--- config.mk ---
export PLATFORM = ihp-sg13g2
export DESIGN_NAME = ajuste_hora
export DESIGN_NICKNAME = d
export VERILOG_FILES = /design/src/rtl/ajuste_pkg.sv /design/src/rtl/repetidor_pulso.sv /design/src/rtl/ajuste_hora.sv
export SDC_FILE = /design/constraint.sdc
export NUM_CORES = 1
export LEC_CHECK = 0
export ABC_AREA = 1
export CAP_MARGIN = 20
export CORE_UTILIZATION = 45
export DETAILED_ROUTE_END_ITERATION = 6
export DONT_BUFFER_PORTS = 1
export GPL_ROUTABILITY_DRIVEN = 0
export HOLD_SLACK_MARGIN = 0.1
export PLACE_DENSITY_LB_ADDON = 0.08
export SKIP_CTS_REPAIR_TIMING = 1
export SYNTH_ARGS = -nofsm -noshare
export SYNTH_HDL_FRONTEND = slang
export SYNTH_SLANG_ARGS = --single-unit
--- constraint.sdc ---
create_clock -name clk -period 2.4 [get_ports clk]
set_input_delay 0.48 -clock clk [delete_from_list [all_inputs] [get_ports clk]]
set_output_delay 0.48 -clock clk [all_outputs]
set_load 0.05 [all_outputs]
--- src/rtl/ajuste_pkg.sv ---
// ---------------------------------------------------------------------------
// ajuste_pkg
// Shared definitions for the time-setting controller: field-select
// encodings, per-field maximum values and the wrap-around step helper.
// ---------------------------------------------------------------------------
package ajuste_pkg;

    // Encoding 2'd3 is unused; the field FSM steers it back to HORAS.
    typedef enum logic [1:0] {
        HORAS    = 2'd0,
        MINUTOS  = 2'd1,
        SEGUNDOS = 2'd2
    } campo_t;

    localparam logic [4:0] MAX_HORAS   = 5'd23;
    localparam logic [5:0] MAX_MIN_SEG = 6'd59;

    // One wrap-around step of a field whose range is 0..max.
    // sube = 1 increments, sube = 0 decrements.
    function automatic logic [5:0] paso_campo(input logic [5:0] valor,
                                              input logic [5:0] max,
                                              input logic       sube);
        logic [5:0] res;
        if (sube) begin
            res = (valor == max) ? 6'd0 : valor + 6'd1;
        end else begin
            res = (valor == 6'd0) ? max : valor - 6'd1;
        end
        return res;
    endfunction

endpackage

--- src/rtl/repetidor_pulso.sv ---
// ---------------------------------------------------------------------------
// repetidor_pulso
// Rising-edge detector plus hold counter. Emits a one-cycle step on the
// rising edge of i_nivel and, while the level stays high, an auto-repeat
// step REPEAT_DELAY cycles after the edge and then every REPEAT_PERIOD
// cycles. With REPEAT_EN = 0 only the edge step is produced.
//
// Ports:
//   clk        in   system clock
//   reset      in   synchronous, active-low
//   i_nivel    in   debounced button level
//   i_limpiar  in   clears the repeat state (edge history keeps tracking)
//   o_paso     out  step pulse (edge or repeat tick); caller arbitrates
// ---------------------------------------------------------------------------
module repetidor_pulso #(
    parameter int unsigned REPEAT_DELAY  = 50_000_000,
    parameter int unsigned REPEAT_PERIOD = 10_000_000,
    parameter bit          REPEAT_EN     = 1'b1
) (
    input  logic clk,
    input  logic reset,
    input  logic i_nivel,
    input  logic i_limpiar,
    output logic o_paso
);

    localparam int unsigned CNT_MAX = (REPEAT_DELAY > REPEAT_PERIOD) ? REPEAT_DELAY : REPEAT_PERIOD;
    localparam int unsigned CW      = $clog2(CNT_MAX + 1);
    localparam logic [CW-1:0] DELAY_C  = CW'(REPEAT_DELAY);
    localparam logic [CW-1:0] PERIOD_C = CW'(REPEAT_PERIOD);

    logic          r_hist;
    logic          r_armado;   // low until the first sample after reset
    logic          r_activo;   // button held since a qualified rising edge
    logic          r_repite;   // initial delay done, now in period phase
    logic [CW-1:0] r_cnt;      // cycles since the last step

    logic w_flanco;
    logic w_tick;

    // r_armado blocks a level that is already high when reset releases.
    assign w_flanco = i_nivel & ~r_hist & r_armado;
    assign w_tick   = REPEAT_EN & r_activo & i_nivel &
                      (r_repite ? (r_cnt == PERIOD_C) : (r_cnt == DELAY_C));
    assign o_paso   = w_flanco | w_tick;

    always_ff @(posedge clk) begin
        if (!reset) begin
            r_hist   <= 1'b0;
            r_armado <= 1'b0;
            r_activo <= 1'b0;
            r_repite <= 1'b0;
            r_cnt    <= '0;
        end else begin
            r_hist   <= i_nivel;
            r_armado <= 1'b1;
            if (!i_nivel || i_limpiar) begin
                r_activo <= 1'b0;
                r_repite <= 1'b0;
                r_cnt    <= '0;
            end else if (w_flanco) begin
                // Counter value j at edge k+j means j held cycles since the edge.
                r_activo <= 1'b1;
                r_repite <= 1'b0;
                r_cnt    <= CW'(1);
            end else if (w_tick) begin
                r_repite <= 1'b1;
                r_cnt    <= CW'(1);
            end else if (r_activo && (r_cnt != '1)) begin
                r_cnt <= r_cnt + CW'(1);   // saturates, never wraps
            end
        end
    end

endmodule

--- src/rtl/ajuste_hora.sv ---
// ---------------------------------------------------------------------------
// ajuste_hora
// Time-setting controller. Converts debounced au/dis/sel levels into
// single steps (with auto-repeat on au/dis), walks a field pointer over
// hours/minutes/seconds and increments or decrements the selected field
// with wrap-around.
//
// Ports:
//   clk        in   system clock
//   reset      in   synchronous, active-low
//   au         in   debounced increment level
//   dis        in   debounced decrement level
//   sel        in   debounced field-select level
//   habilitar  in   low = ignore all button activity
//   horas      out  hours 0..23
//   minutos    out  minutes 0..59
//   segundos   out  seconds 0..59
//   campo      out  selected field (0 HORAS, 1 MINUTOS, 2 SEGUNDOS)
//   cambio     out  one-cycle pulse, the cycle after a field changed
// ---------------------------------------------------------------------------
module ajuste_hora
    import ajuste_pkg::*;
#(
    parameter int unsigned REPEAT_DELAY  = 50_000_000,
    parameter int unsigned REPEAT_PERIOD = 10_000_000
) (
    input  logic       clk,
    input  logic       reset,
    input  logic       au,
    input  logic       dis,
    input  logic       sel,
    input  logic       habilitar,
    output logic [4:0] horas,
    output logic [5:0] minutos,
    output logic [5:0] segundos,
    output logic [1:0] campo,
    output logic       cambio
);

    logic       w_paso_au;
    logic       w_paso_dis;
    logic       w_paso_sel;
    logic       w_ambos;
    logic       w_sel;
    logic       w_limpiar;
    logic       w_inc;
    logic       w_dec;
    logic       w_campo_valido;
    logic       w_escribe;

    campo_t     r_campo;
    logic [4:0] r_horas;
    logic [5:0] r_minutos;
    logic [5:0] r_segundos;
    logic       r_escrito;   // a field was written at the previous edge
    logic       r_cambio;

    repetidor_pulso #(
        .REPEAT_DELAY  (REPEAT_DELAY),
        .REPEAT_PERIOD (REPEAT_PERIOD),
        .REPEAT_EN     (1'b1)
    ) u_rep_au (
        .clk       (clk),
        .reset     (reset),
        .i_nivel   (au),
        .i_limpiar (w_limpiar),
        .o_paso    (w_paso_au)
    );

    repetidor_pulso #(
        .REPEAT_DELAY  (REPEAT_DELAY),
        .REPEAT_PERIOD (REPEAT_PERIOD),
        .REPEAT_EN     (1'b1)
    ) u_rep_dis (
        .clk       (clk),
        .reset     (reset),
        .i_nivel   (dis),
        .i_limpiar (w_limpiar),
        .o_paso    (w_paso_dis)
    );

    // Field select only needs the edge detector.
    repetidor_pulso #(
        .REPEAT_DELAY  (REPEAT_DELAY),
        .REPEAT_PERIOD (REPEAT_PERIOD),
        .REPEAT_EN     (1'b0)
    ) u_edge_sel (
        .clk       (clk),
        .reset     (reset),
        .i_nivel   (sel),
        .i_limpiar (~habilitar),
        .o_paso    (w_paso_sel)
    );

    // Arbitration: both step buttons high cancels stepping; a select edge
    // wins over a coincident step. Either case, or disable, kills repeats.
    assign w_ambos        = au & dis;
    assign w_sel          = habilitar & w_paso_sel;
    assign w_limpiar      = ~habilitar | w_ambos | (w_paso_sel & (w_paso_au | w_paso_dis));
    assign w_inc          = habilitar & w_paso_au  & ~w_ambos & ~w_paso_sel;
    assign w_dec          = habilitar & w_paso_dis & ~w_ambos & ~w_paso_sel;
    assign w_campo_valido = r_campo inside {HORAS, MINUTOS, SEGUNDOS};
    assign w_escribe      = (w_inc | w_dec) & w_campo_valido;

    always_ff @(posedge clk) begin
        if (!reset) begin
            r_campo    <= HORAS;
            r_horas    <= '0;
            r_minutos  <= '0;
            r_segundos <= '0;
            r_escrito  <= 1'b0;
            r_cambio   <= 1'b0;
        end else begin
            if (w_sel) begin
                case (r_campo)
                    HORAS:    r_campo <= MINUTOS;
                    MINUTOS:  r_campo <= SEGUNDOS;
                    default:  r_campo <= HORAS;   // SEGUNDOS and illegal 3
                endcase
            end

            if (w_escribe) begin
                case (r_campo)
                    HORAS:    r_horas    <= 5'(paso_campo({1'b0, r_horas}, {1'b0, MAX_HORAS}, w_inc));
                    MINUTOS:  r_minutos  <= paso_campo(r_minutos, MAX_MIN_SEG, w_inc);
                    default:  r_segundos <= paso_campo(r_segundos, MAX_MIN_SEG, w_inc);
                endcase
            end

            // Every write changes the value (ranges are wider than one), so
            // the write strobe delayed by one more cycle gives cambio.
            r_escrito <= w_escribe;
            r_cambio  <= r_escrito;
        end
    end

    assign horas    = r_horas;
    assign minutos  = r_minutos;
    assign segundos = r_segundos;
    assign campo    = r_campo;
    assign cambio   = r_cambio;

endmodule

==> results of run 1 <==
-- power by group through the flow --
stage	Clock [mW]	Combinational (mW)	Sequential, mW
final	1.46	0.0806	1.87
after global routing	1.56	0.0931	1.87
after CTS	1.50	0.0791	1.87
after detailed placement	0	0.0787	1.88
after global placement	0	0.0776	1.88
after floorplan	0	0.0715	1.88
-- metal layers --
| metal | wire length [um] | GRT usage, % | vias to the layer above |
|---|---|---|---|
| Metal3 | 6490 | 10.9 | 41 |
| Metal5 | 0 | 0 | - |
| Metal4 | 286 | 0.0437 | 0 |
| Metal2 | 7640 | 16.5 | 1783 |
| Metal1 | - | - | 2327 |
-- worst max path at each step --
stage,start,endpoint,slack (ps),cells past startpoint
2_1_floorplan,au,u_rep_dis.r_cnt[15],720,14
3_5_place_dp,u_rep_au.r_cnt[0],u_rep_au.r_cnt[2],380,12
4_1_cts,u_rep_au.r_cnt[0],u_rep_au.r_cnt[2],380,12
5_1_grt,u_rep_dis.r_cnt[0],u_rep_dis.r_cnt[1],90,12
3_3_place_gp,u_rep_au.r_cnt[0],u_rep_au.r_cnt[2],450,12
6_report,u_rep_au.r_cnt[0],u_rep_au.r_cnt[2],340,12
-- layout by cell type (no fill, tap or decap), drive strengths merged, types with 3 or more instances in the layout --
cell    instances
a21oi          61
and2            7
buf            38
dfrbpq         81
inv           111
nand2         108
nand2b          7
nand3          24
nand3b          3
nand4          14
nor2          116
nor2b          19
nor3           45
nor4           10
o21ai          27
tiehi          81
xnor2           9
xor2            6
-- cell families after synthesis --
family	Yosys count	share of synthesized area [%]
compound gates	93	10.2
xor+xnor	15	2.42
buf+inv	115	9.38
flops	81	44.2
other cells	1	0.0808
simple gates	356	33.7
-- worst max-delay path: stages, from the launching register on --
cell and delay, ps:
dfrbpq_1 210, nand2_2 90, nor2_2 100, nand4_1 220, nor3_2 190, nand3_1 190
nor3_2 170, nand3_1 150, nand2_2 170, buf_1 230, nor2b_2 60, nand2b_1 90
nor2_1 60
-- stage by stage --
step / cells / power [mW] / utilization, % / hold WS (ps)
final: 775 / 3.41 / 52.1 / 221
after global routing: 775 / 3.52 / 52.1 / 198
after CTS: 775 / 3.45 / 52.1 / 212
after detailed placement: 743 / 1.96 / 47.9 / 248
after global placement: 743 / 1.96 / 47.9 / 254
after floorplan: 741 / 1.95 / - / 241
-- layout make-up --
class	count	area [um2]	share of cell area [%]
sequential	81	3970	38.7
timing repair buffer	21	152	1.49
inverter	96	553	5.40
clock buffer	17	749	7.31
clock inverter	15	81.6	0.796
tie	81	588	5.73
multi-input combinational	464	4160	40.6
-- sequential cells by signal, indices dropped and copies added, names as in the netlist, 2 cells and up --
register and count:
campo 2, u_rep_au.r_cnt 26, horas 5, segundos 6, minutos 6, u_rep_dis.r_cnt 26
==> results.json, run 1 <==
{
  "numCtsBuffers": 17,
  "io_buffers": 0,
  "p_per_area_nw_per_um2": 333,
  "final.period_utilization_pct": 85.8,
  "syn-instance-count": 661,
  "hold_viol": 0,
  "ys_types": 34,
  "drt_first_pass_iters": 4,
  "ys_warn_count": 1,
  "area.growth.synth_to_final_pct": 14.2,
  "drt-initial-drc-count": 165,
  "switching_share_pct": 15.5,
  "p_leak_nw": 617,
  "ys_seq_elements": 81,
  "rsz0062_at_grt": "no",
  "clockPowerShare_pct": 42.9,
  "p_int_mw": 2.88,
  "n_fill_cell": 1184,
  "cp-start-kind": "flip-flop",
  "reg2reg_depth": 12,
  "required_ps": 2570,
  "n_antenna_cell": 0,
  "netlist_top_cells_count": "112 x nor2_1, 94 x inv_1, 88 x nand2_1",
  "wl_per_cell_um": 18.6,
  "maxCapViolCount": 0,
  "rows": 37,
  "grtUsageTotal_pct": 6.71,
  "cts_max_level": 4,
  "skew_ps": 3.62,
  "grt_max_degree": 19,
  "start_util_pct": 45.7,
  "drc_errors": 0,
  "ios": 26,
  "clockRootBuffer": "buf_8",
  "post-route-min-period_ps": 2060,
  "hp-start": "reset",
  "placeableCoreArea_um2": 19700,
  "worst_pin_slew_ps": 361,
  "die_h_um": 176,
  "hpwl_um": 11200,
  "slew_viol_final": 0,
  "synth_top_area_share_pct": 44.2,
  "syn_avg_cell_area_um2": 13.6,
  "cts_tree": "built",
  "crit_path_end_kind": "flip-flop",
  "r2r_end": "u_rep_au.r_cnt[2]",
  "yosysMostFrequentCell": "nor2_1",
  "antenna_found_initial": 0,
  "postRouteWirelength_um": 14400,
  "rrSetupSlack_ps": 340,
  "combPwrFrac_pct": 2.4,
  "slew_headroom_pct": 85.6,
  "outcome": "finished with violations",
  "final_cell_area_um2": 10300,
  "violations": "max-fanout violations",
  "setup_viol": 0,
  "timing.fmax_ghz": 0.486,
  "min_to": "u_rep_au.r_armado",
  "synth_top_cell_by_area": "dfrbpq_1",
  "overflow": 0,
  "holdPathStages": 0,
  "hold_path_class": "in2reg",
  "dieArea_um2": 31100,
  "grt_pass1_vias": 4243,
  "ys_top_cells_by_area": "dfrbpq_1 44%, nor2_1 9.1%, nand2_1 7.1%, inv_1 5.7%, a21oi_1 5.1%",
  "finalSetupTns_ps": 0,
  "tap_cells": 0,
  "fin_ws_ps": 341,
  "grt_pass1_wl_um": 24500,
  "vias": 4151,
  "place_ws_ps": 379,
  "finalNetCount": 768,
  "irDropWorstVdd_v": 0.00324,
  "cts_sinks": 81,
  "routed_via_density": 5.36,
  "path_max_fanout": 8,
  "placed_area_um2": 9420,
  "die_x_um": 176,
  "clock_latency_ps": 290,
  "setup.worst_path.class": "reg2reg",
  "seq_power_share_pct": 54.7,
  "cts.path.max_buffers": 2,
  "antenna_left": 0,
  "drive_gt1_share_pct": 7.87,
  "drv_fanout": 1,
  "syn_area_um2": 8980,
  "regToRegStartpoint": "u_rep_au.r_cnt[0]",
  "yosysSeqAreaShare_pct": 44.2,
  "path_clk_slew_ps": 30,
  "switching_power_mw": 0.529,
  "arrival_ps": 2230,
  "synth_flop_cell": "dfrbpq_1"
}
Power figures use the tool's default switching activity.
==> inputs of run 2 (changes only) <==
==> constraint.sdc (replaced) <==
create_clock -name clk -period 2.4 [get_ports clk]
set_input_delay 0.48 -clock clk [delete_from_list [all_inputs] [get_ports clk]]
set_output_delay 0.48 -clock clk [all_outputs]
set_load 0.01 [all_outputs]
==> results.json, run 2 (same netlist as run 1, synthesis figures left out) <==
{
  "dieArea_um2": 31100,
  "drc_errors": 0,
  "antenna_found_initial": 0,
  "p_per_area_nw_per_um2": 332,
  "irDropWorstVdd_v": 0.0141,
  "die_h_um": 176,
  "drive_gt1_share_pct": 8.00,
  "skew_ps": 8.33,
  "crit_path_end_kind": "flip-flop",
  "path_max_fanout": 8,
  "clockRootBuffer": "buf_8",
  "slew_viol_final": 0,
  "setup_viol": 0,
  "final_util_pct": 52.1,
  "placedCellCount": 743,
  "final.period_utilization_pct": 84.9,
  "grt_pass1_vias": 4261,
  "cts_sinks": 81,
  "arrival_ps": 2220,
  "worst_pin_slew_ps": 260,
  "layout_common_cells": "112 x nor2_1, 109 x inv_1, 88 x nand2_1, 81 x dfrbpq_1, 81 x tiehi",
  "antenna_left": 0,
  "cts_max_level": 4,
  "finalSetupTns_ps": 0,
  "timing.fmax_ghz": 0.491,
  "post-route-min-period_ps": 2040,
  "die_x_um": 176,
  "place_ws_ps": 381,
  "hold_viol": 0,
  "power_mw": 3.41,
  "maxCapViolCount": 0,
  "io_buffers": 0,
  "p_leak_nw": 623,
  "wl_metal2_um": 7950,
  "n_fill_cell": 1169,
  "hp-start": "reset",
  "wl_per_cell_um": 19.1,
  "placed_area_um2": 9430,
  "routed_via_density": 5.47,
  "path_clk_slew_ps": 30,
  "vias": 4238,
  "required_ps": 2580,
  "wl_metal4_um": 309,
  "cp-start-kind": "flip-flop",
  "violations": "max-fanout violations",
  "postRouteWirelength_um": 14800,
  "grtUsageTotal_pct": 6.94,
  "wl_metal3_um": 6530,
  "drt-initial-drc-count": 197,
  "ios": 26,
  "drt_first_pass_iters": 4,
  "final_cell_area_um2": 10300,
  "slew_headroom_pct": 89.6,
  "reg.largest.list": "u_rep_au.r_cnt: 26 flops, u_rep_dis.r_cnt: 26 flops",
  "fin_ws_ps": 361,
  "startpoint": "u_rep_au.r_cnt[0]",
  "numCtsBuffers": 17,
  "n_antenna_cell": 0,
  "rows": 37,
  "regToRegStartpoint": "u_rep_au.r_cnt[0]",
  "hold_path_class": "in2reg",
  "finalNetCount": 768,
  "placeableCoreArea_um2": 19700,
  "drv_fanout": 1,
  "outcome": "finished with violations",
  "tap_cells": 0,
  "clock_latency_ps": 300,
  "overflow": 0,
  "rsz0062_at_grt": "no",
  "start_util_pct": 45.7,
  "grt_pass1_wl_um": 25000,
  "hpwl_um": 11500,
  "layout_commonest_cell": "nor2_1",
  "hold_slack_ps": 211,
  "setup.worst_path.class": "reg2reg",
  "grt_max_degree": 19,
  "cts.path.max_buffers": 2,
  "cts_tree": "built",
  "fin_cells": 775,
  "area.growth.synth_to_final_pct": 14.2
}
-- run 2: worst max-delay path: stages, from the launching register on --
cell and delay, ps:
dfrbpq_1 210, nand2_2 90, nor2_2 100, nand4_1 210
nor3_2 190, nand3_1 190, nor3_2 170, nand3_1 150
nand2_2 160, buf_1 220, nor2b_2 70, nand2b_1 90
nor2_1 60
-- run 2: power by group --
part / internal (mW) / switching, mW
registers: 1.84 / 0.0113
logic: 0.0240 / 0.0567
clock network: 1.02 / 0.457
total: 2.88 / 0.525
-- run 2: worst paths after layout --
check / to / slack [ps] / cells past startpoint
setup / recovery: u_rep_au.r_cnt[2] / 360 / 12
hold / removal: u_rep_au.r_armado / 210 / 0
setup reg to reg: u_rep_au.r_cnt[2] / 360 / 12
hold reg to reg: cambio / 260 / 2
-- run 2: final cells by class --
class	count	area, um2	area share [%]
Clock buffer	17	749	7.31
Clock inverter	15	81.6	0.796
Inverter	96	553	5.40
Multi-Input combinational cell	464	4160	40.6
Sequential cell	81	3970	38.7
Tie cell	81	588	5.73
Timing Repair Buffer	21	154	1.50
-- run 2: metal layers --
layer	share of wire, %	track usage (%)	vias up
Metal3	44	10.8	88
Metal5	0.13	0	-
Metal4	2.1	0	4
Metal2	54	17.7	1823
Metal1	-	-	2323
==> inputs of run 3 (changes only) <==
==> constraint.sdc (replaced) <==
create_clock -name clk -period 2 [get_ports clk]
set_input_delay 0.4 -clock clk [delete_from_list [all_inputs] [get_ports clk]]
set_output_delay 0.4 -clock clk [all_outputs]
set_load 0.01 [all_outputs]
==> results.json, run 3 (same netlist as run 1, synthesis figures left out) <==
{
  "overflow": 0,
  "rsz0062_at_grt": "no",
  "setup.worst_path.class": "reg2reg",
  "crit_path_end_kind": "flip-flop",
  "irDropWorstVdd_v": 0.0118,
  "switching_power_mw": 0.622,
  "slew_headroom_pct": 90.1,
  "p_per_area_nw_per_um2": 393,
  "drt_first_pass_iters": 4,
  "rows": 37,
  "combPwrFrac_pct": 2.4,
  "routed_via_density": 5.29,
  "layout_common_cells": "112 x nor2_1, 109 x inv_1, 88 x nand2_1, 81 x dfrbpq_1, 81 x tiehi",
  "post-route-min-period_ps": 1740,
  "slowest_stage": "dfrbpq_1",
  "finalSetupTns_ps": 0,
  "hpwl_um": 11400,
  "timing.fmax_ghz": 0.575,
  "fin_ws_ps": 261,
  "skew_ps": 5.09,
  "cts_tree": "built",
  "die_x_um": 176,
  "slowest_delay_ps": 230,
  "place_ws_ps": 160,
  "cp-start-kind": "flip-flop",
  "grt_pass1_wl_um": 25000,
  "rrSetupSlack_ps": 260,
  "n_antenna_cell": 0,
  "io_buffers": 0,
  "p_leak_nw": 611,
  "antenna_left": 0,
  "path_buf_inv": 2,
  "cts_sinks": 81,
  "drt-initial-drc-count": 205,
  "seq_power_share_pct": 54.5,
  "setup_viol": 0,
  "grtUsageTotal_pct": 6.89,
  "hold_path_class": "in2reg",
  "clockPowerShare_pct": 43.0,
  "grt_max_degree": 19,
  "arrival_ps": 1890,
  "reg2reg_depth": 12,
  "p_int_mw": 3.46,
  "outcome": "finished with violations",
  "final.period_utilization_pct": 87.0,
  "final_util_pct": 52.9,
  "path_clk_slew_ps": 30,
  "wl_per_cell_um": 18.7,
  "layout_commonest_cell": "nor2_1",
  "start_util_pct": 45.7,
  "dieArea_um2": 31100,
  "drive_gt1_share_pct": 9.00,
  "cts_max_level": 4,
  "crit_chain": "nand2_2 > nor3_2 > nand3_1 > buf_4 > nor3_2 > nand3_1 > nor3_2 > nand3_1 > nand2_2 > buf_1 > nor2_1 > nor3_1",
  "switching_share_pct": 15.2,
  "grt_pass1_vias": 4312,
  "numCtsBuffers": 17,
  "drc_errors": 0,
  "fin_cells": 789,
  "maxCapViolCount": 0,
  "hp-start": "reset",
  "required_ps": 2150,
  "vias": 4172,
  "ios": 26,
  "slew_viol_final": 0,
  "clockRootBuffer": "buf_8",
  "finalNetCount": 782,
  "tap_cells": 0,
  "placedCellCount": 753,
  "regToRegStartpoint": "u_rep_dis.r_cnt[0]",
  "r2r_end": "u_rep_dis.r_cnt[19]",
  "reg.largest.list": "u_rep_au.r_cnt: 26 flops, u_rep_dis.r_cnt: 26 flops",
  "min_to": "u_rep_au.r_armado",
  "hold_viol": 0,
  "final_cell_area_um2": 10400,
  "violations": "max-fanout violations",
  "area.growth.synth_to_final_pct": 15.8,
  "holdPathStages": 0,
  "drv_fanout": 1,
  "postRouteWirelength_um": 14700,
  "die_h_um": 176,
  "placeableCoreArea_um2": 19700,
  "cts.path.max_buffers": 2,
  "clock_latency_ps": 300,
  "worst_pin_slew_ps": 248,
  "placed_area_um2": 9510,
  "antenna_found_initial": 0,
  "critPathTopFamily": "simple AND/OR/NAND/NOR gates",
  "path_max_fanout": 8
}
## run 3: layer usage
metal / GRT usage (%) / wire length (um) / vias up
Metal1: - / - / 2345
Metal2: 17.3 / 7910 / 1781
Metal3: 10.9 / 6650 / 46
Metal4: 0 / 163 / 0
Metal5: 0 / 0 / -
## run 3: how the worst max path moves through the flow
stage	endpoint	cells past startpoint	slack, ps	startpoint
floorplan	u_rep_au.r_cnt[17]	14	350	u_rep_au.r_cnt[0]
global placement	segundos[2]	14	130	au
detailed placement	segundos[2]	14	160	au
CTS	u_rep_dis.r_cnt[19]	11	170	u_rep_dis.r_cnt[0]
global route	horas[3]	14	40	u_rep_au.r_cnt[9]
finish	u_rep_dis.r_cnt[19]	12	260	u_rep_dis.r_cnt[0]
## run 3: metrics by stage
stage	hold slack (ps)	total power, mW
finish	139	4.08
global route	125	4.22
CTS	136	4.13
detailed placement	259	2.34
global placement	264	2.34
floorplan	241	2.33
## run 3: layout make-up
type,instances,area [um2]
sequential,81,3970
fill,1183,9270
clock inverter,15,81.6
tie,81,588
clock buffer,17,749
multi-input combinational,464,4170
timing repair buffer,35,287
inverter,96,553
## run 3: worst register-to-register path, delay by kind of cell, from the launching register on
family	cells	stage delay [ps]
and+or+nand+nor	10	1090
buffers and inverters	2	280
DFF	1	230
## run 3: power groups by stage
stage / sequential [mW] / clock, mW / combinational, mW
6_report: 2.23 / 1.76 / 0.100
5_1_grt: 2.23 / 1.88 / 0.116
4_1_cts: 2.23 / 1.80 / 0.0975
3_5_place_dp: 2.25 / 0 / 0.0971
3_3_place_gp: 2.25 / 0 / 0.0952
2_1_floorplan: 2.24 / 0 / 0.0858
